File: config.mk
export PLATFORM = asap7
export DESIGN_NAME = restador_serial
export DESIGN_NICKNAME = d
export VERILOG_FILES = /design/src/rtl/restador_serial_pkg.sv /design/src/rtl/restador_completo.sv /design/src/rtl/restador_serial.sv
export SDC_FILE = /design/constraint.sdc
export NUM_CORES = 1
export LEC_CHECK = 0
export ABC_AREA = 1
export BUFFER_PORTS_ARGS = -buffer_cell BUFx2_ASAP7_75t_R
export CAP_MARGIN = 20
export CORE_AREA = 2 2 11.1 11.3
export CORNER = TC
export CTS_CLUSTER_SIZE = 16
export DETAILED_ROUTE_END_ITERATION = 12
export DIE_AREA = 0 0 13.1 13.3
export PLACE_DENSITY_LB_ADDON = 0.1
export SLEW_MARGIN = 30
export SYNTH_ARGS = -nofsm -noshare
export SYNTH_HDL_FRONTEND = slang
export SYNTH_HIERARCHICAL = 1
export SYNTH_MINIMUM_KEEP_SIZE = 0
export SYNTH_SLANG_ARGS = --single-unit
File: constraint.sdc
# times in ps, capacitances in fF
create_clock -name clk -period 240 [get_ports clk]
set_input_delay 0 -clock clk [delete_from_list [all_inputs] [get_ports clk]]
set_output_delay 0 -clock clk [all_outputs]
set_load 1 [all_outputs]
File: src/rtl/restador_serial_pkg.sv
// Shared state encoding and sizing helper for the bit-serial subtractor.
package restador_serial_pkg;

  typedef enum logic [1:0] {
    REPOSO   = 2'd0,
    RESTANDO = 2'd1,
    FIN      = 2'd2
  } estado_t;

  // Bit counter width; at least one bit so N=1 still has a legal counter.
  function automatic int cnt_width(input int n);
    return (n > 1) ? $clog2(n) : 1;
  endfunction

endpackage

File: src/rtl/restador_completo.sv
// Full subtractor built from two cascaded half subtractors; purely combinational.
module restador_completo (
  input  logic x,
  input  logic y,
  input  logic bi,
  output logic d,
  output logic bo
);

  logic d1;
  logic b1;
  logic b2;

  assign d1 = x ^ y;
  assign b1 = ~x & y;
  assign d  = d1 ^ bi;
  assign b2 = ~d1 & bi;
  assign bo = b1 | b2;

endmodule

File: src/rtl/restador_serial.sv
// Bit-serial N-bit subtractor R = A - B, LSB first, one bit per clock.
// Result lands N edges after inicio is accepted; inicio is ignored while ocupado.
module restador_serial
  import restador_serial_pkg::*;
#(
  parameter int N = 8
) (
  input  logic         clk,
  input  logic         rst,
  input  logic         inicio,
  input  logic [N-1:0] A,
  input  logic [N-1:0] B,
  output logic [N-1:0] R,
  output logic         AN,
  output logic         ocupado,
  output logic         valido
);

  localparam int CW = cnt_width(N);

  estado_t        estado;
  estado_t        estado_sig;
  logic [N-1:0]   sa;
  logic [N-1:0]   sb;
  logic [N-1:0]   sr;
  logic [N-1:0]   sr_sig;
  logic           borrow;
  logic [CW-1:0]  cnt;
  logic           d;
  logic           bo;
  logic           ultimo;

  restador_completo u_celda (
    .x  (sa[0]),
    .y  (sb[0]),
    .bi (borrow),
    .d  (d),
    .bo (bo)
  );

  assign ultimo = (cnt == CW'(N - 1));

  // New difference bit enters at the MSB so the LSB ends up at bit 0 after N shifts.
  always_comb begin
    sr_sig        = sr >> 1;
    sr_sig[N-1]   = d;
  end

  always_comb begin
    estado_sig = estado;
    case (estado)
      REPOSO:   if (inicio) estado_sig = RESTANDO;
      RESTANDO: if (ultimo) estado_sig = FIN;
      FIN:      estado_sig = REPOSO;
      default:  estado_sig = REPOSO;
    endcase
  end

  always_ff @(posedge clk or posedge rst) begin
    if (rst) estado <= REPOSO;
    else     estado <= estado_sig;
  end

  always_ff @(posedge clk or posedge rst) begin
    if (rst) begin
      sa     <= '0;
      sb     <= '0;
      sr     <= '0;
      borrow <= 1'b0;
      cnt    <= '0;
      R      <= '0;
      AN     <= 1'b0;
    end else begin
      case (estado)
        REPOSO: begin
          if (inicio) begin
            sa     <= A;
            sb     <= B;
            sr     <= '0;
            borrow <= 1'b0;
            cnt    <= '0;
          end
        end
        RESTANDO: begin
          sa     <= sa >> 1;
          sb     <= sb >> 1;
          sr     <= sr_sig;
          borrow <= bo;
          cnt    <= cnt + CW'(1);
          if (ultimo) begin
            R  <= sr_sig;
            AN <= bo;
          end
        end
        default: ;
      endcase
    end
  end

  assign ocupado = (estado != REPOSO);
  assign valido  = (estado == FIN);

endmodule
# Word-level counts from Yosys, hierarchy flattened
# Index checks and enable logic that the tools add are counted.
[totals]
mem_bits_ro = 0
wordCells = 40
latch_bits = 0
memories = 0
ramBits = 0
out_inout_bits = 11
input_bits = 19
ff_bits = 39
[classes]
shifts = 0
n_addsub = 1
magnitude_cmp = 0
div = 0
n_eq_ne = 5
bitwise_logic = 7
muxes = 13
mul = 0
n_reduce_logical = 6
[ops]
columns = ["operator", "n"]
rows = [
  ["one-hot mux 8 bit (2 select lines)", 3],
  ["2-to-1 mux 8 bit", 3],
  ["one-hot mux 3 bit (2 select lines)", 1],
  ["AND reduction 2 bit", 3],
  ["2-to-1 mux 2 bit", 2],
  ["inequality test 2 bit (second input constant)", 2],
  ["one-hot mux 2 bit (2 select lines)", 1],
  ["nonzero test 2 bit", 2],
  ["adder 3 x 1 -> 3 bit (second input constant)", 1],
  ["== test 3 bit (second input constant)", 1],
  ["2-to-1 mux 3 bit", 1],
  ["AND 1 bit", 2],
  ["== test 2 x 1 -> 1 bit (second input constant)", 1],
  ["== test 2 bit (second input constant)", 1],
  ["zero test 2 bit", 1],
  ["inverter 1 bit", 2],
  ["one-hot mux 1 bit (2 select lines)", 1],
  ["XOR 1 bit", 2],
  ["2-to-1 mux 1 bit", 1],
  ["bitwise OR 1 bit", 1],
]

# Logic depth before layout (Yosys ltp)
[logic_depth]
ltp_word = 5
depth_mapped = 7
ltp_nobuf = 6

# Hierarchy
# The synthesis kept the hierarchy.
[by_module_without_submodules]
columns = ["module", "seq_area_each_um2", "n_inst", "area_each_um2", "cells_each"]
rows = [
  ["restador_serial", 14.405, 1, 31.770, 211],
  ["restador_completo", 0.000, 1, 0.350, 3],
]

# Worst setup path before layout
# No wires, ideal clock.
[synth_path]
path_type = "flip-flop to flip-flop"
startpoint = "register estado[1]"
endpoint = "register AN"
path_buffers = 2
required_time_ps = 218.5
stages_incl_launch_ff = 8
synth_period_minus_slack_ps = 210.6
t_arrival_ps = 189.1
path_slack_ps = 29.4
path_cell_list = "DFFASRHQNx1 -> BUFx12f -> INVx6 -> NOR2x2 -> INVx6 -> BUFx12f -> OAI21x1 -> NAND2x2"
[synth_between]
elab_chain_cells = 2
[synth_lines]
columns = ["element", "line_no", "rtl"]
rows = [
  ["start, declared", "restador_serial.sv:21", "estado_t estado;"],
  ["start signal, assigned", "restador_serial.sv:61", "else estado <= estado_sig;"],
  ["== test 2 x 1 -> 1 bit", "restador_serial.sv:74", "case (estado)"],
  ["AND reduction 2 bit (no source line)", "n/a", ""],
  ["end signal, assigned", "restador_serial.sv:92", "AN <= bo;"],
  ["end, declared", "restador_serial.sv:14", "output logic AN,"],
]
# No other way between the ends.
# A chain may end at the register's enable or synchronous reset.

# Worst setup path after layout
[layout_path]
startpoint = "register estado[1]"
endpoint = "register sa[6]"
[layout_between]
elab_chain_cells = 3
word_cells_on_any_way = 6
classes_between = "eq/ne (2); mux (1); reduce/logical (3)"
[layout_lines]
columns = ["element", "line_no", "rtl"]
rows = [
  ["== test 2 x 1 -> 1 bit / zero test 2 bit (equally long branches)", "restador_serial.sv:74", ""],
  ["nonzero test 2 bit (no source line) / inequality test 2 bit (equally long branches)", "n/a", ""],
  ["AND reduction 2 bit (no source line)", "n/a", ""],
  ["end signal, assigned", "restador_serial.sv:85", "sa <= sa >> 1;"],
  ["end, declared", "restador_serial.sv:23", "logic [N-1:0] sa;"],
]
# Several ways; a longest one is shown, not always the timed one.

==> impl_metrics.csv <==
group,metric,value,unit
global_routing,grt-busiest-layer,"M2",
worst_hold_path,holdCritStartpoint,"inicio",
timing,worst_slack,15.1,ps
timing,skew,4.80,ps
floorplan,die_area,174,sq um
power,p_int,0.535,mW
synthesis,synthCells,214,
route,drc_errors,0,
final_layout,finalNetCount,357,
global_routing,grt_pass1_vias,2112,
timing,slew_headroom,63.7,%
power,power.leakage,25.7,nW
power,p_clk_share,9.3,%
synthesis,ys_types,25,
timing,worst_pin_slew,116,ps
clocking,htreeDepth,2,
timing,rsz0062_at_grt,"false",
synthesis,syn_avg_cell_area,0.150,sq um
synthesis,yosys-top-cells-area,"DFFASRHQNx1 45%, OAI21x1 9.4%, NAND2x1 6.5%, AOI21x1 5.4%, INVx1 5.2%",
route,wirelength,573,um
route,detailedRoute.firstIterationViolations,38,
place,io_buffers,29,
timing,slew_violations,0,
global_routing,grt_max_degree,39,
final_layout,antenna_cells,0,
route,antenna_left,0,
critical_path,r2r_slack,15,ps
floorplan,core_area,80.4,sq um
critical_path,worstReg2RegEnd,"sa[6]",
worst_hold_path,hp-class,"input port to flop",
synthesis,syn-cell-area,32.1,sq um
clocking,cts.sinks,38,
route,via_per_inst,5.30,
clocking,cts_buffers,5,
place,pre_cts_ws,16.9,ps
clocking,cts_root_buf,"BUFx2",
synthesis,ys.warnings.count,33,
route,wl_per_cell,1.42,um
final_layout,area_growth,28.8,%
floorplan,initial_core_util,40.0,%
final_layout,drive_gt1_share,34.6,%
timing,finalHoldViolations,0,
power,combPwrFrac,56.4,%
worst_hold_path,min_path_cells,5,
run,drv_cap,0,
timing,fmax,4450,MHz
place,place.gp.congestion,0.505,
floorplan,fp.dieW,13.1,um
global_routing,use_m2,9.19,%
floorplan,dieHeight,13.3,um
route,num_vias,2141,
global_routing,grt_use_m3,8.62,%
critical_path,worstPathRequired,280,ps
critical_path,start_kind,"flop",
power,seq_power_share,34.3,%
synthesis,yosysTopAreaCell,"DFFASRHQNx1",
critical_path,worstSetupEndpointType,"flop",
synthesis,yosysTopAreaCellShare,44.8,%
power,pwr_density_cell,24000,nW/um^2
critical_path,crit_type,"flop to flop",
power,vdd_drop_max,0.00756,V
global_routing,grt-ovfl-total,0,
run_status,status,"finished, final reports clean",
critical_path,path_max_fanout,32,
timing,setup_viol,0,
timing,period_minus_slack,225,ps
route,firstDrtPassIters,3,
synthesis,ys_seq_area_share,44.8,%
global_routing,grtUsagem4,2.02,%
global_routing,track_usage,4.33,%
critical_path,reg2reg_depth,6,
clocking,clock_latency,53,ps
power,switchingPower,0.458,mW
worst_hold_path,hold_end,"cnt[2]",
floorplan,fp-row-count,33,
power,power.share.switching,46.1,%
clocking,tritoncts,"done",
clocking,clk_pin_slew,35,ps
critical_path,cp_data_arrival_time,265,ps
critical_path,regToRegStartpoint,"estado[1]",
clocking,cts_buffer_depth,2,
global_routing,grt_pass1_wl,983,um
synthesis,yosys_register_bits,38,
timing,post-route-period-util,93.7,%
timing,setup_tns,0,ps
place,dpl.hpwl,375,um
floorplan,ios,30,
-- through the flow --
stage	total power [mW]	instances	hold slack (ps)	utilization [%]	area [sq um]
final	0.993	404	4.92	51.5	41.4
after global routing	1.05	404	4.17	51.5	41.4
after CTS	1.00	403	4.07	51.4	41.3
after detailed placement	0.894	342	22.7	45.9	36.8
after global placement	0.891	342	22.4	45.9	36.8
after floorplan	0.866	251	4.34	-	33.7
-- cells in the final DEF (no fill, tap or decap) --
master and instances:
FAx1 1, INVx6 2, OAI22x1 7, NOR2x2 1, NOR3x1 1, OA21x2 1
NAND3x1 9, AO21x1 2, XNOR2x2 1, BUFx6f 3, NOR3x2 1, DFFASRHQNx1 38
NAND2x2 8, OR3x1 1, OAI21x1 26, NAND2x1 24, BUFx3 7, INVx2 1
AND3x1 2, NOR2x1 19, AOI21x1 15, TIEHIx1 38, BUFx2 89, INVx3 3
INVx1 38
-- timing repair --
item                       4_1_cts  5_1_grt
hold buffers                    53        0
gates resized for setup          0        0
hold endpoints to repair        59        0
setup buffers                    0        1
setup endpoints to repair        0        1
-- per-layer routing --
layer	up-vias	wire, um
M7	-	0
M6	0	0
M5	0	20
M4	22	52
M3	69	279
M2	1189	221
M1	861	-
-- power groups by stage --
stage | clock network, mW | logic [mW] | registers (mW)
after floorplan | 0 | 0.528 | 0.337
after CTS | 0.0966 | 0.563 | 0.342
after global placement | 0 | 0.543 | 0.349
after global routing | 0.102 | 0.598 | 0.346
final | 0.0924 | 0.560 | 0.341
after detailed placement | 0 | 0.545 | 0.349
-- Yosys cell counts --
master,instances
DFFASRHQNx1,38
INVx1,38
OAI21x1,26
NAND2x1,24
NOR2x1,19
AOI21x1,15
NAND3x1,9
NAND2x2,8
BUFx3,7
OAI22x1,7
BUFx12f,4
AND3x1,2
AO21x1,2
BUFx4f,2
INVx3,2
INVx6,2
FAx1,1
INVx2,1
NOR2x2,1
NOR3x1,1
NOR3x2,1
OA21x2,1
OR3x1,1
TIEHIx1,1
XNOR2x2,1
-- registers in the layout (all words and copies together), names as in the netlist --
| name | count |
|---|---|
| R | 8 |
| sr | 7 |
| sb | 8 |
| sa | 8 |
| cnt | 3 |
| borrow | 1 |
| AN | 1 |
| estado | 2 |
-- area by class of cell --
class | count | area [sq um]
well taps | 66 | 1.92
fillers | 444 | 39.0
clock inverters | 1 | 0.0729
flip-flops and latches | 38 | 14.4
inverters | 43 | 2.10
multi-input cells | 119 | 13.7
repair buffers | 92 | 7.03
clock buffers | 7 | 0.510
tie cells | 38 | 1.66
-- how the worst max path moves through the flow --
stage / start / endpoint / slack (ps) / cells after the start
final: estado[1] / sa[6] / 15 / 6
after global routing: estado[1] / sa[6] / 3 / 6
after CTS: estado[0] / sa[6] / 9 / 5
after detailed placement: estado[0] / sa[5] / 17 / 4
after global placement: estado[0] / sa[5] / 19 / 4
after floorplan: estado[1] / AN / 29 / 7
-- kinds of logic after synthesis --
| logic type | count (synthesis) | share of synthesized area, % |
|---|---|---|
| DFF | 38 | 44.8 |
| buffers and inverters | 56 | 12.4 |
| and+or+nand+nor | 66 | 22.5 |
| AOI/OAI and AO/OA | 51 | 18.9 |
| other | 1 | 0.136 |
| xor gates and xnor gates | 1 | 0.499 |
| adders and majority gates | 1 | 0.635 |
-- critical path, stage by stage (launching register included) --
cell	delay (ps)
DFFASRHQNx1	83
INVx6	18
NOR2x2	18
INVx6	39
NAND2x1	14
BUFx2	23
AOI21x1	10
Note: power is estimated with default switching activity, not from simulation.
